--- src/rtl/fifo_pkg.sv ---
// Shared definitions for the 8-entry FIFO: state codes and default sizing,
// used by the access arbiter and the FIFO address/next-state logic.
package fifo_pkg;

    localparam int FIFO_DATA_WIDTH = 32;
    localparam int FIFO_DEPTH      = 8;
    localparam int FIFO_CNT_WIDTH  = 4;

    typedef enum logic [2:0] {
        IDLE     = 3'b000,
        WRITE    = 3'b001,
        READ     = 3'b010,
        WR_ERROR = 3'b011,
        RD_ERROR = 3'b100
    } fifo_state_e;

    localparam logic OP_WRITE = 1'b1;

endpackage

--- src/rtl/rr_arb2.sv ---
// Two-input round-robin pick: a lone eligible client wins, a tie goes to prio.
module rr_arb2 (
    input  logic [1:0] eligible,
    input  logic       prio,
    output logic [1:0] winner
);

    always_comb begin
        winner = 2'b00;
        case (eligible)
            2'b01:   winner = 2'b01;
            2'b10:   winner = 2'b10;
            2'b11:   winner = prio ? 2'b10 : 2'b01;
            default: winner = 2'b00;
        endcase
    end

endmodule

--- src/rtl/fifo_access_arbiter.sv ---
// Arbitrates two clients onto the FIFO, one operation per cycle, and turns
// full-write / empty-read attempts into error states before they reach the FIFO.
module fifo_access_arbiter
    import fifo_pkg::*;
#(
    parameter int DATA_WIDTH = FIFO_DATA_WIDTH,
    parameter int DEPTH      = FIFO_DEPTH,
    parameter int CNT_WIDTH  = FIFO_CNT_WIDTH
) (
    input  logic                  clk,
    input  logic                  reset_n,
    input  logic [1:0]            req,
    input  logic [1:0]            op,
    input  logic [DATA_WIDTH-1:0] wdata0,
    input  logic [DATA_WIDTH-1:0] wdata1,
    input  logic [CNT_WIDTH-1:0]  data_count,
    output logic [2:0]            fifo_state,
    output logic [DATA_WIDTH-1:0] fifo_din,
    output logic [1:0]            grant,
    output logic [1:0]            ack,
    output logic [1:0]            err
);

    localparam logic [CNT_WIDTH:0] DEPTH_C = (CNT_WIDTH + 1)'(DEPTH);
    localparam logic [CNT_WIDTH:0] ZERO_C  = '0;

    fifo_state_e           state_p0, state_p1;
    logic [1:0]            grant_p0, grant_p1;
    logic [1:0]            ack_p0,   ack_p1;
    logic [1:0]            err_p0,   err_p1;
    logic [DATA_WIDTH-1:0] din_p0,   din_p1;
    logic                  prio_p0,  prio_p1;

    logic [1:0]            eligible;
    logic [1:0]            winner;
    logic                  win_op;
    logic [DATA_WIDTH-1:0] win_data;
    logic [CNT_WIDTH:0]    eff;
    logic [CNT_WIDTH:0]    inc_wr;
    logic [CNT_WIDTH:0]    dec_rd;

    // The client granted this cycle has not yet seen its ack/err, so its
    // still-high req must not be taken as a fresh request.
    assign eligible = req & ~grant_p1;

    rr_arb2 u_rr_arb2 (
        .eligible (eligible),
        .prio     (prio_p1),
        .winner   (winner)
    );

    assign win_op   = |(winner & op);
    assign win_data = winner[1] ? wdata1 : wdata0;

    // data_count lags the operation currently presented to the FIFO by one edge.
    assign inc_wr = {{CNT_WIDTH{1'b0}}, (state_p1 == WRITE)};
    assign dec_rd = {{CNT_WIDTH{1'b0}}, (state_p1 == READ)};
    assign eff    = {1'b0, data_count} + inc_wr - dec_rd;

    // ---- stage p0: decision from eligible requests ----
    always_comb begin
        state_p0 = IDLE;
        grant_p0 = 2'b00;
        ack_p0   = 2'b00;
        err_p0   = 2'b00;
        din_p0   = '0;
        prio_p0  = prio_p1;
        if (winner != 2'b00) begin
            grant_p0 = winner;
            prio_p0  = winner[0];
            if (win_op == OP_WRITE) begin
                if (eff == DEPTH_C) begin
                    state_p0 = WR_ERROR;
                    err_p0   = winner;
                end else begin
                    state_p0 = WRITE;
                    ack_p0   = winner;
                    din_p0   = win_data;
                end
            end else begin
                if (eff == ZERO_C) begin
                    state_p0 = RD_ERROR;
                    err_p0   = winner;
                end else begin
                    state_p0 = READ;
                    ack_p0   = winner;
                end
            end
        end
    end

    // ---- stage p1: registered state and client handshakes ----
    always_ff @(posedge clk or negedge reset_n) begin
        if (!reset_n) begin
            state_p1 <= IDLE;
            grant_p1 <= 2'b00;
            ack_p1   <= 2'b00;
            err_p1   <= 2'b00;
            din_p1   <= '0;
            prio_p1  <= 1'b0;
        end else begin
            state_p1 <= state_p0;
            grant_p1 <= grant_p0;
            ack_p1   <= ack_p0;
            err_p1   <= err_p0;
            din_p1   <= din_p0;
            prio_p1  <= prio_p0;
        end
    end

    assign fifo_state = state_p1;
    assign fifo_din   = din_p1;
    assign grant      = grant_p1;
    assign ack        = ack_p1;
    assign err        = err_p1;

endmodule

--- config.mk ---
export PLATFORM = asap7
export DESIGN_NAME = fifo_access_arbiter
export DESIGN_NICKNAME = d
export VERILOG_FILES = /design/src/rtl/fifo_pkg.sv /design/src/rtl/rr_arb2.sv /design/src/rtl/fifo_access_arbiter.sv
export SDC_FILE = /design/constraint.sdc
export NUM_CORES = 1
export LEC_CHECK = 0
export ABC_AREA = 1
export BUFFER_PORTS_ARGS = -buffer_cell BUFx2_ASAP7_75t_R
export CAP_MARGIN = 10
export CORE_MARGIN = 1.5
export CORE_UTILIZATION = 44
export CORNER = BC
export DETAILED_ROUTE_END_ITERATION = 10
export PLACE_DENSITY = 0.84
export REMOVE_ABC_BUFFERS = 1
export SYNTH_ARGS = -nofsm -noshare
export SYNTH_HDL_FRONTEND = slang
export SYNTH_SLANG_ARGS = --single-unit
export TNS_END_PERCENT = 100
--- constraint.sdc ---
# times in ps, capacitances in fF
create_clock -name clk -period 260 [get_ports clk]
set_input_delay 26 -clock clk [delete_from_list [all_inputs] [get_ports clk]]
set_output_delay 26 -clock clk [all_outputs]
set_load 3 [all_outputs]
# Yosys cells after proc, flatten, opt, wreduce, memory -nomap -nowiden
# Cells that the tools add are included.
# op_classes
addsub	2
mul	0
n_div	0
magnitude_cmp	0
n_eq_ne	6
n_shift	0
muxes	19
n_bitwise	3
n_reduce_logical	3
# ops
operator	n
32-bit 2-to-1 mux	4
2-bit 2-to-1 mux	11
3-bit 2-to-1 mux	3
2-bit one-hot mux with 3 select lines	1
4-bit by 1-bit adder with 5-bit output	1
5-bit by 4-bit equality test with 1-bit output, second input constant	1
5-bit zero test	1
5-bit by 1-bit subtractor with 5-bit output	1
2-bit AND	2
2-bit equality test, second input constant	2
3-bit by 1-bit equality test with 1-bit output, second input constant	1
3-bit by 2-bit equality test with 1-bit output, second input constant	1
2-bit by 1-bit equality test with 1-bit output, second input constant	1
2-bit inverter	1
2-bit nonzero test	1
2-bit OR reduction	1
# word_totals
reg_bits	42
latchBits	0
ramBits	0
mem_bits_ro	0
inputBits	74
word_cells	39
memories	0

# Logic depth before layout (Yosys ltp)
# Gate-level depths: netlist of the first run.
# depth
ltp_word	8
ltp_mapped	10
depth_no_buf	10

# Hierarchy
# A second synthesis of the first run with hierarchy kept.
# unflattened
cells_unflattened	256
hier_area_um2	35.225
# modules_own_cells
mod	n_inst	cells_each	area_per_inst_um2	seq_area_each_um2
fifo_access_arbiter	1	251	34.832	15.921
rr_arb2	1	5	0.394	0.000

# Worst setup path after synthesis of the first run
# Ideal clock, no wire load.
# synth_timing
path_type	register to register
from	register state_p1[1], in the netlist fifo_state[1]
to	register din_p1[10], in the netlist fifo_din[10]
setup_time_ps	14.6
t_arrival_ps	257.0
t_required_ps	245.4
setup_slack_ps	-11.6
path_stages_with_launch	11
cell_sequence	DFFASRHQNx1 > INVx2 > NAND3x1 > AOI21x1 > NAND2x1 > OA21x2 > FAx1 > AOI21x1 > AOI21x1 > BUFx3 > AND2x2
# synth_via
elab_chain_len	7
elab_cells_between_ends	8
# synth_rtl
element	line_no	text
start, declared	fifo_access_arbiter.sv:27	fifo_state_e state_p0, state_p1;
start signal, assigned	fifo_access_arbiter.sv:102	state_p1 <= state_p0;
3-bit by 1-bit equality test with 1-bit output	fifo_access_arbiter.sv:56	assign inc_wr = {{CNT_WIDTH{1'b0}}, (state_p1 == WRITE)};
4-bit by 1-bit adder with 5-bit output	fifo_access_arbiter.sv:58	assign eff = {1'b0, data_count} + inc_wr - dec_rd;
5-bit by 1-bit subtractor with 5-bit output *	fifo_access_arbiter.sv:58	
5-bit by 4-bit equality test with 1-bit output *	fifo_access_arbiter.sv:72	if (eff == DEPTH_C) begin
32-bit 2-to-1 mux *	fifo_access_arbiter.sv:72	
32-bit 2-to-1 mux *	fifo_access_arbiter.sv:71	if (win_op == OP_WRITE) begin
32-bit 2-to-1 mux *	fifo_access_arbiter.sv:68	if (winner != 2'b00) begin
via din_p0[10]	fifo_access_arbiter.sv:31	logic [DATA_WIDTH-1:0] din_p0, din_p1;
end signal, assigned	fifo_access_arbiter.sv:106	din_p1 <= din_p0;
end, declared	fifo_access_arbiter.sv:31	
# Mark *: on every way through the listed nets, which the timed path passes. The rest lies on a longest branch.
# A chain may end at the register's enable or synchronous reset.

# Final worst setup path of the first run
# layout_timing
from	register state_p1[0], in the netlist fifo_state[0]
to	register din_p1[17], in the netlist fifo_din[17]
# The elaborated chain is that of the path after synthesis.

==> results of run 1 <==
-- registers in the layout, indices dropped and copies added (netlist names) --
signal / count
prio_p1: 1
err: 2
fifo_state: 3
grant: 2
ack: 2
fifo_din: 32
-- worst paths after layout --
path | to | slack (ps)
max | fifo_din[17] | -7
max in group asynchronous | prio_p1 | 224
min reg2reg | grant[1] | 54
max reg2reg | fifo_din[17] | -7
min | fifo_din[29] | 2
min in group clk | fifo_din[31] | 6
-- layout make-up --
cell class / count / area (um^2)
multi-input cells: 135 / 13.7
well taps: 62 / 1.81
fillers: 417 / 26.0
inverters: 54 / 2.45
clock inverters: 1 / 0.0729
clock buffers: 7 / 0.831
tie cells: 42 / 1.84
repair buffers: 128 / 9.65
flip-flops and latches: 42 / 15.9
-- cells in the mapped netlist (2+ instances only) --
cell type     n
OAI21x1       2
NOR2x1        6
AOI21x1       7
DFFASRHQNx1  42
BUFx3         2
BUFx2         9
NAND2x2       2
INVx1        50
AO21x1       33
AND2x2       25
AND3x1       34
AND2x4       10
NAND3x1       4
NOR3x1        4
INVx2         4
NAND2x1       2
-- per-stage QoR --
step | setup WS (ps) | hold slack, ps | area [um^2] | setup TNS [ps]
detailed placement | 0.762 | 51.6 | 45.3 | 0
floorplan | -62.7 | 9.10 | 33.9 | -1777
global route | -13.9 | 3.70 | 46.3 | -387
global placement | 4.85 | 51.5 | 45.3 | 0
finish | -6.71 | 2.38 | 46.3 | -126
CTS | -4.22 | 5.55 | 46.2 | -69.4
-- cells by family after synthesis --
family | after synthesis
buffers and inverters | 66
AO/OA/AOI/OAI | 45
other | 1
XOR/XNOR | 2
flip-flops | 42
adder cells (fa/ha/maj) | 1
AND/OR/NAND/NOR | 87
-- per-layer routing --
layer	up-vias	global-route usage	share of wire
M6	0	0	0
M7	-	0	0
M5	0	0.0337	0.088
M1	1036	-	-
M3	159	0.134	0.45
M4	56	0.0376	0.12
M2	1283	0.121	0.34
-- power by group through the flow --
stage	combinational, mW	sequential (mW)	clock, mW
CTS	0.274	0.210	0.161
floorplan	0.181	0.216	0
global route	0.288	0.211	0.167
detailed placement	0.274	0.216	0
global placement	0.270	0.215	0
finish	0.274	0.210	0.159
-- timing repair --
action,4_1_cts,5_1_grt
setup buffers,0,1
endpoints found under the setup margin,31,34
endpoints found under the hold margin,0,0
resized for setup,0,2
==> metrics.md, run 1 <==
| Metric | Value |
|---|---|
| CP Cell Sequence | AND2x2 > AOI21x1 > NOR2x1 > NAND2x1 > OA21x2 > FAx1 > BUFx3 > AOI21x1 > AOI21x1 > BUFx6f > AND2x2 |
| Outcome | finished with violations |
| Distinct cells, synth | 24 |
| Most frequent cells in the layout | BUFx2 (119), INVx1 (49), DFFASRHQNx1 (42), TIEHIx1 (42), AND3x1 (34) |
| Fin. max-slew vios | 0 |
| Die area | 136 um^2 |
| Starting Density | 0.457 |
| M2 WL | 248 um |
| Wire per inst | 1.55 um |
| Final GP Congestion | 0.540 |
| Clk buf depth | 2 |
| TritonCTS clock tree | done |
| Most common cell after layout, fill and taps aside | BUFx2 |
| Antenna cells | 0 |
| Seq/Total Area, Yosys | 0.481 |
| Slowest cell on the critical path | DFFASRHQNx1 |
| CP required | 288 ps |
| Fraction of the mapped netlist area in simple logic gates | 0.269 |
| Post-synthesis adder-cell area fraction | 0.00617 |
| DR WL M3 | 328 um |
| Largest net degree at the start of global routing | 43 |
| Vias in the first global route | 2550 |
| Die X | 11.7 um |
| Synth area leaders | DFFASRHQNx1 (48%), AND3x1 (9.0%), AO21x1 (8.7%) |
| Num CTS Buffers | 5 |
| Final Skew | 3.94 ps |
| Worst setup EP type | flop |
| 1st-iter DRT viols | 50 |
| Cell depth of the worst setup path | 11 |
| Asr flop ratio synth | 1.00 |
| Root Driver | BUFx2 |
| Average size of a mapped cell | 0.136 um^2 |
| Flip-flop and latch count after synthesis | 42 |
| Final Non-Filler Cells | 471 |
| Total Routing Usage GR | 0.0665 |
| Slowest stage delay, CP | 58 ps |
| Sw Pwr | 0.234 mW |
| PnR worst setup slack | -6.71 ps |
| Final hold vios | 0 |
| Detail Route Antenna Nets | 0 |
| Critical path peak fanout | 16 |
| Later-pin clock latency in the skew report | 40 ps |
| Synth Cell Area | 33.1 um^2 |
| H-tree levels | 2 |
| Startpoint types | flop |
| Crit Path Class | flop to flop |
| Vias | 2534 |
| Pint | 0.409 mW |
| Combinational share of power | 0.426 |
| CP Launch Point | fifo_state[0] |
| Compound-cell area share of the yosys netlist | 0.130 |
| Net Sw Frac | 0.364 |
| RSZ-0062 raised after global routing | yes |
| Share of layout cells above drive strength 1 | 0.445 |
| Worst-margin pin slew | 137 ps |
| Post-synth top area share | 0.481 |
| Detailed Place HPWL | 609 um |
| Crit-path most repeated cell | AOI21x1 |
| Core area | 72.3 um^2 |
| Reg2Reg Depth | 11 |
| Gate Count Post-Synth | 244 |
| Fin crit period | 267 ps |
| Reg power frac | 0.327 |
| Clock sink total | 42 |
| DR WL M4 | 90 um |
| Synth-to-layout area growth | 39.9% |
| Fin crit share | 1.03 |
| Max_cap viols | 0 |
| Hold Crit Class | primary input to async pin |
| Clock network power share | 0.247 |
| Power Total | 0.643 mW |
| Pwr Density | 13900 nW/um^2 |
| Main combinational cell family by area after synthesis | simple AND/OR/NAND/NOR gates |
| Grt total ovfl | 0 |
| IO Pins | 115 |
| Drt pass-1 iters | 2 |
| Global-route wire length before repair | 1170 um |
| Failing checks | negative setup slack |
| Vias per std cell | 5.38 |
| Max IR drop VDD | 3.46 mV |
| Count of final setup violators | 31 |
| XOR/XNOR share of the synthesized area | 0.00970 |
| Nets | 483 |
| Cts hold-fix bufs | 0 |
| Top delay family on crit path | simple AND/OR/NAND/NOR gates |
| Leak | 23.1 nW |
| Ys flop type | DFFASRHQNx1 |
| Num rows | 31 |
| Die height | 11.7 um |
| Worst reg2reg path startpoint | fifo_state[0] |
| Slew margin rel. | 0.571 |
| CP Buf/Inv Count | 2 |
| Worst path arrival time | 294 ps |
| Warnings, synthesis | 1 |
| FMAX | 3750 MHz |
| Final Util | 0.640 |
| Port bufs | 114 |
| Synth area leader | DFFASRHQNx1 |
| Placed Instances | 462 |
| DRC | 0 |
| Reg clk slew, reported paths | 27 ps |
| Detailed-route wire length | 731 um |
No activity file was read; power rests on OpenSTA's default activity.
==> run 2: changes to the inputs <==
--- a/config.mk
+++ b/config.mk
@@ -8,6 +8,7 @@
 export ABC_AREA = 1
 export BUFFER_PORTS_ARGS = -buffer_cell BUFx2_ASAP7_75t_R
 export CAP_MARGIN = 10
+export CORE_ASPECT_RATIO = 1.25
 export CORE_MARGIN = 1.5
 export CORE_UTILIZATION = 44
 export CORNER = BC
==> run 2 against run 1 <==
- routed wire length up 2.1%
- clock skew down 1.2 ps
- via count up 0.99%
- total power down 5.6%
- core utilization down 0.12 points
- critical path depth unchanged
- the run still ends with negative setup slack unresolved
- die area up 0.22%
- first-iteration DRC count down 6.0%
- combinational power up 3%
- largest power group unchanged
- clock power down 27%
- largest cell class unchanged
- flip-flop and latch count unchanged
- highest routed layer unchanged
==> metrics.md, run 2 (synthesis gave the netlist of run 1 again) <==
| Metric | Value |
|---|---|
| Reg clk slew, reported paths | 29 ps (+2 ps) |
| Setup Total Neg Slack | -133 ps (-6.87 ps) |
| Final GP Congestion | 0.525 (-2.9%) |
| Critical path peak fanout | 8 (-8) |
| Power Total | 0.607 mW (-5.6%) |
| Detailed-route wire length | 746 um (+2.1%) |
| Leak | 23.2 nW (+0.55%) |
| IO Pins | 115 (unchanged) |
| Drt pass-1 iters | 3 (+1) |
| Final Skew | 2.77 ps (-1.18 ps) |
| Slowest cell on the critical path | DFFASRHQNx1 |
| Count of final setup violators | 32 (+3.2%) |
| Failing checks | negative setup slack |
| Reg power frac | 0.346 (+0.019) |
| Fin crit share | 1.02 (-0.00358) |
| Pwr Density | 13000 nW/um^2 (-6.3%) |
| Detail Route Antenna Nets | 0 (unchanged) |
| Num rows | 35 (+13%) |
| Starting Density | 0.453 (-0.00411) |
| Fin crit period | 266 ps (-0.932 ps) |
| Cell depth of the worst setup path | 11 (unchanged) |
| Die area | 136 um^2 (+0.22%) |
| Grt total ovfl | 0 (unchanged) |
| FMAX | 3760 MHz (+0.35%) |
| H-tree levels | 2 (unchanged) |
| Post-Place Setup Slack | -5.77 ps (-6.54 ps) |
| Final Util | 0.639 (-0.00116) |
| Top delay family on crit path | compound AO/OA/AOI/OAI gates |
| CP required | 288 ps (about the same) |
| Largest net degree at the start of global routing | 43 (unchanged) |
| DRC | 0 (unchanged) |
| Placed Instances | 466 (+0.87%) |
| TritonCTS clock tree | done |
| Nets | 486 (+0.62%) |
| Slew margin rel. | 0.588 (+0.0165) |
| Cts hold-fix bufs | 0 (unchanged) |
| Hold Crit Class | primary input to async pin |
| Most common cell after layout, fill and taps aside | BUFx2 |
| CP Cell Sequence | BUFx3 > NAND3x1 > AOI21x1 > NAND2x1 > OA21x2 > FAx1 > BUFx3 > AOI21x1 > AOI21x1 > BUFx3 > AND2x2 |
| Vias in the first global route | 2553 (+0.12%) |
| Antenna cells | 0 (unchanged) |
| Net Sw Frac | 0.392 (+0.0276) |
| RSZ-0062 raised after global routing | yes |
| Port bufs | 114 (unchanged) |
| Startpoint types | flop |
| Root Driver | BUFx2 |
| Combinational share of power | 0.463 (+0.037) |
| Crit Path Class | flop to flop |
| Clock network power share | 0.191 (-0.056) |
| Total Routing Usage GR | 0.0662 (-0.000336) |
| Slowest stage delay, CP | 56 ps (-2 ps) |
| Pint | 0.369 mW (-9.7%) |
| Detailed Place HPWL | 610 um (+0.11%) |
| Vias | 2559 (+0.99%) |
| Die height | 12.7 um (+8.8%) |
| Largest register FFs | 32 (unchanged) |
| Worst path arrival time | 294 ps (about the same) |
| Final Non-Filler Cells | 482 (+2.3%) |
| Reg2Reg Depth | 11 (unchanged) |
| Core area | 73.0 um^2 (+0.91%) |
| PnR worst setup slack | -5.78 ps (+0.932 ps) |
| Worst-margin pin slew | 132 ps (-5.28 ps) |
| Fin. max-slew vios | 0 (unchanged) |
| Synth-to-layout area growth | 41.0% |
| Vias per std cell | 5.31 (-1.3%) |
| Wire per inst | 1.55 um (-0.28%) |
| Global-route wire length before repair | 1150 um (-1.7%) |
| Clk buf depth | 2 (unchanged) |
| Num CTS Buffers | 5 (unchanged) |
| 1st-iter DRT viols | 47 (-6.0%) |
| Final hold vios | 0 (unchanged) |
| Share of layout cells above drive strength 1 | 0.447 (+0.00161) |
| Later-pin clock latency in the skew report | 39 ps (about the same) |
| Die X | 10.8 um (-7.8%) |
| Max_cap viols | 0 (unchanged) |
| Worst setup EP type | flop |
| Sw Pwr | 0.238 mW (+1.5%) |
| Outcome | finished with violations |
| Most frequent cells in the layout | BUFx2 (120), INVx1 (50), DFFASRHQNx1 (42), TIEHIx1 (42), AND3x1 (34) |
| Max IR drop VDD | 3.06 mV (-12%) |
| CP Buf/Inv Count | 3 (+1) |
| Clock sink total | 42 (unchanged) |
[run 2: cell count changes in the layout (fill, tap and decap cells not counted)]
cell and change:
AND2x2 -2, INVx3 -1, INVx4 +1, BUFx6f +1
INVx1 +1, BUFx2 +1, AND2x4 +2, BUFx3 +2
BUFx12 -2
[run 2: routing by layer]
layer / share of wire / routed length (um) / global-route usage / vias up
M7: 0 / 0 / 0 / -
M6: 0 / 0 / 0 / 0
M5: 0.098 / 73 / 0.0433 / 0
M4: 0.12 / 93 / 0.0318 / 83
M3: 0.49 / 363 / 0.139 / 213
M2: 0.29 / 214 / 0.110 / 1221
M1: - / - / - / 1042
[run 2: worst register-to-register path, stage by stage (launching register included)]
cell and delay, ps:
DFFASRHQNx1 56, BUFx3 21, NAND3x1 12, AOI21x1 12, NAND2x1 13, OA21x2 20
FAx1 29, BUFx3 18, AOI21x1 9, AOI21x1 25, BUFx3 25, AND2x2 16
[run 2: layout make-up]
type,instances,area [um^2]
sequential,42,15.9
tie,42,1.84
inverter,54,2.42
fill,421,26.4
clock inverter,2,0.160
tap,70,2.04
timing repair buffer,131,9.97
multi-input combinational,135,13.8
clock buffer,6,0.437
[run 2: path summary, 6_finish.rpt]
path	start	slack, ps	to
setup / recovery	fifo_state[2]	-6	fifo_din[18]
hold / removal	reset_n	6	fifo_din[23]
setup reg to reg	fifo_state[2]	-6	fifo_din[18]
hold reg to reg	prio_p1	55	grant[1]
max in group asynchronous	reset_n	225	fifo_din[4]
min in group clk	wdata0[7]	7	fifo_din[7]
[run 2: through the flow]
| stage | instance area (um^2) | hold slack, ps |
|---|---|---|
| after CTS | 46.3 | 5.59 |
| after global routing | 46.6 | 4.39 |
| after floorplan | 33.9 | 9.10 |
| after global placement | 45.1 | 52.0 |
| after detailed placement | 45.1 | 51.8 |
| final | 46.6 | 6.40 |
[run 2: power by group through the flow]
| stage | registers (mW) | clock network, mW | logic (mW) |
|---|---|---|---|
| after floorplan | 0.216 | 0 | 0.181 |
| after global placement | 0.216 | 0 | 0.264 |
| after detailed placement | 0.216 | 0 | 0.267 |
| after CTS | 0.211 | 0.118 | 0.278 |
| after global routing | 0.211 | 0.125 | 0.294 |
| final | 0.210 | 0.116 | 0.281 |
[run 2: what timing repair did]
item | in CTS | in global routing
gates cloned | 1 | 1
pin swaps | 1 | 4
setup endpoints to repair | 34 | 36
gates resized for setup | 4 | 1
setup buffers | 4 | 2
==> run 3: changes to the inputs <==
--- a/config.mk
+++ b/config.mk
@@ -13,7 +13,7 @@
 export CORE_UTILIZATION = 44
 export CORNER = BC
 export DETAILED_ROUTE_END_ITERATION = 10
-export PLACE_DENSITY = 0.84
+export PLACE_DENSITY = 0.75
 export REMOVE_ABC_BUFFERS = 1
 export SYNTH_ARGS = -nofsm -noshare
 export SYNTH_HDL_FRONTEND = slang
==> run 3 against run 2 <==
- the flow still finishes with violations (negative setup slack)
- final cell count rose by 0.62%
- clock-buffer cell count rose by 2
- first-iteration DRC count fell by 38%
==> metrics.md, run 3 (synthesis gave the netlist of run 1 again) <==
| Metric | Value |
|---|---|
| Post-Place Setup Slack | -4.57 ps (+1.20 ps) |
| Root Driver | BUFx2 |
| Port bufs | 114 (unchanged) |
| Num rows | 35 (unchanged) |
| Max_cap viols | 0 (unchanged) |
| H-tree levels | 2 (unchanged) |
| Worst-margin pin slew | 138 ps (+5.99 ps) |
| Failing checks | negative setup slack |
| Final Skew | 3.32 ps (+0.553 ps) |
| Sw Pwr | 0.234 mW (-1.7%) |
| RSZ-0062 raised after global routing | yes |
| Vias in the first global route | 2526 (-1.1%) |
| Max layer used | M5 |
| 1st-iter DRT viols | 29 (-38%) |
| Detailed Place HPWL | 614 um (+0.72%) |
| Clock sink total | 42 (unchanged) |
| Crit Path Class | flop to flop |
| Slew margin rel. | 0.569 (-0.0187) |
| Final GP Congestion | 0.541 (+3.1%) |
| M2 WL | 213 um (-0.47%) |
| Leak | 23.9 nW (+3.2%) |
| IO Pins | 115 (unchanged) |
| Die X | 10.8 um (unchanged) |
| Hold Crit Class | primary input to async pin |
| Num CTS Buffers | 5 (unchanged) |
| Reg clk slew, reported paths | 28 ps (about the same) |
| Final Util | 0.649 (+0.00979) |
| Largest register FFs | 32 (unchanged) |
| DR WL M4 | 94 um (+1.1%) |
| Detail Route Antenna Nets | 0 (unchanged) |
| CP required | 286 ps (-2 ps) |
| Die height | 12.7 um (unchanged) |
| Startpoint types | flop |
| Count of final setup violators | 34 (+6.3%) |
| Core area | 73.0 um^2 (unchanged) |
| Critical path peak fanout | 7 (-1) |
| TritonCTS clock tree | done |
| Synth-to-layout area growth | 43.1% |
| Grt total ovfl | 0 (unchanged) |
| Clk buf depth | 2 (unchanged) |
| Combinational share of power | 0.443 (-0.020) |
| Antenna cells | 0 (unchanged) |
| Global-route wire length before repair | 1200 um (+4.1%) |
| Detailed-route wire length | 745 um (-0.13%) |
| Fin crit period | 264 ps (-1.92 ps) |
| Starting Density | 0.453 (unchanged) |
| Largest net degree at the start of global routing | 43 (unchanged) |
| Cts hold-fix bufs | 0 (unchanged) |
| Most common cell after layout, fill and taps aside | BUFx2 |
| Net Sw Frac | 0.362 (-0.0302) |
| Nets | 489 (+0.62%) |
| FMAX | 3790 MHz (+0.73%) |
| DRC | 0 (unchanged) |
| Total Routing Usage GR | 0.0692 (+0.00301) |
| Pint | 0.413 mW (+12%) |
| Worst setup EP type | flop |
| Max IR drop VDD | 3.49 mV (+14%) |
| DR WL M3 | 373 um (+2.8%) |
| Reg power frac | 0.325 (-0.021) |
| Die area | 136 um^2 (unchanged) |
| Clock network power share | 0.231 (+0.040) |
| PnR worst setup slack | -3.86 ps (+1.92 ps) |
| Vias per std cell | 5.25 (-1.2%) |
| Worst path arrival time | 290 ps (-4 ps) |
| Share of layout cells above drive strength 1 | 0.451 (+0.00400) |
| Most frequent cells in the layout | BUFx2 (120), INVx1 (50), DFFASRHQNx1 (42), TIEHIx1 (42), AND3x1 (34) |
| Fin crit share | 1.01 (-0.00738) |
| Pwr Density | 13700 nW/um^2 (+4.9%) |
| Wire per inst | 1.54 um (-0.75%) |
| Outcome | finished with violations |
| Vias | 2544 (-0.59%) |
| Drt pass-1 iters | 4 (+1) |
| Fin. max-slew vios | 0 (unchanged) |
| Final hold vios | 0 (unchanged) |
| Later-pin clock latency in the skew report | 39 ps (about the same) |
==> run 3: final timing paths <==
check,cells past startpoint,to,startpoint,slack (ps)
max,12,fifo_din[14],fifo_state[0],-4
min,1,fifo_din[24],reset_n,2
max reg2reg,12,fifo_din[14],fifo_state[0],-4
min reg2reg,3,grant[1],prio_p1,54
max in group asynchronous,1,fifo_state[0],reset_n,224
min in group clk,3,fifo_din[22],wdata0[22],8
==> run 3: routing by layer <==
metal / up-vias / track usage
M3: 174 / 0.146
M5: 0 / 0.0385
M2: 1256 / 0.118
M4: 66 / 0.0348
M7: - / 0
M6: 0 / 0
M1: 1048 / -
==> run 3: what timing repair did <==
item                                    CTS  global route
gates cloned                              4             0
setup buffers                             5             2
resized for setup                         9             1
endpoints found under the setup margin   34            36
pin swaps                                 4             2
==> run 3: metrics by stage <==
stage                     cell area (um^2)  power (mW)  instances  setup TNS [ps]  hold slack (ps)
after floorplan                       33.9       0.397        273           -1777             9.10
after global placement                45.1       0.479        466           -5.09             52.2
after detailed placement              45.1       0.482        466           -95.4             52.2
after CTS                             47.1       0.649        483           -41.6             7.18
after global routing                  47.3       0.672        485            -396             4.91
final                                 47.3       0.646        485           -86.0             2.29
==> run 3: power by group through the flow <==
stage          Clock (mW)  Sequential, mW  Combinational (mW)
3_3_place_gp            0           0.215               0.264
5_1_grt             0.159           0.212               0.301
4_1_cts             0.152           0.211               0.286
6_report            0.149           0.210               0.287
3_5_place_dp            0           0.216               0.266
2_1_floorplan           0           0.216               0.181
==> run 3: critical path, cell delays in order (launching register included) <==
cell         delay [ps]
DFFASRHQNx1          58
AND2x2               23
AOI21x1              11
NOR2x1               12
NAND2x1              12
OA21x2               20
FAx1                 29
BUFx3                18
AOI21x1               9
AOI21x1              11
BUFx6f               18
BUFx3                16
AND2x2               14
==> run 3: final cells by class <==
cell class,instances,area [um^2]
tie cells,42,1.84
fillers,404,25.6
well taps,70,2.04
clock buffers,8,0.846
repair buffers,134,10.3
flip-flops and latches,42,15.9
multi-input cells,135,13.9
inverters,54,2.42
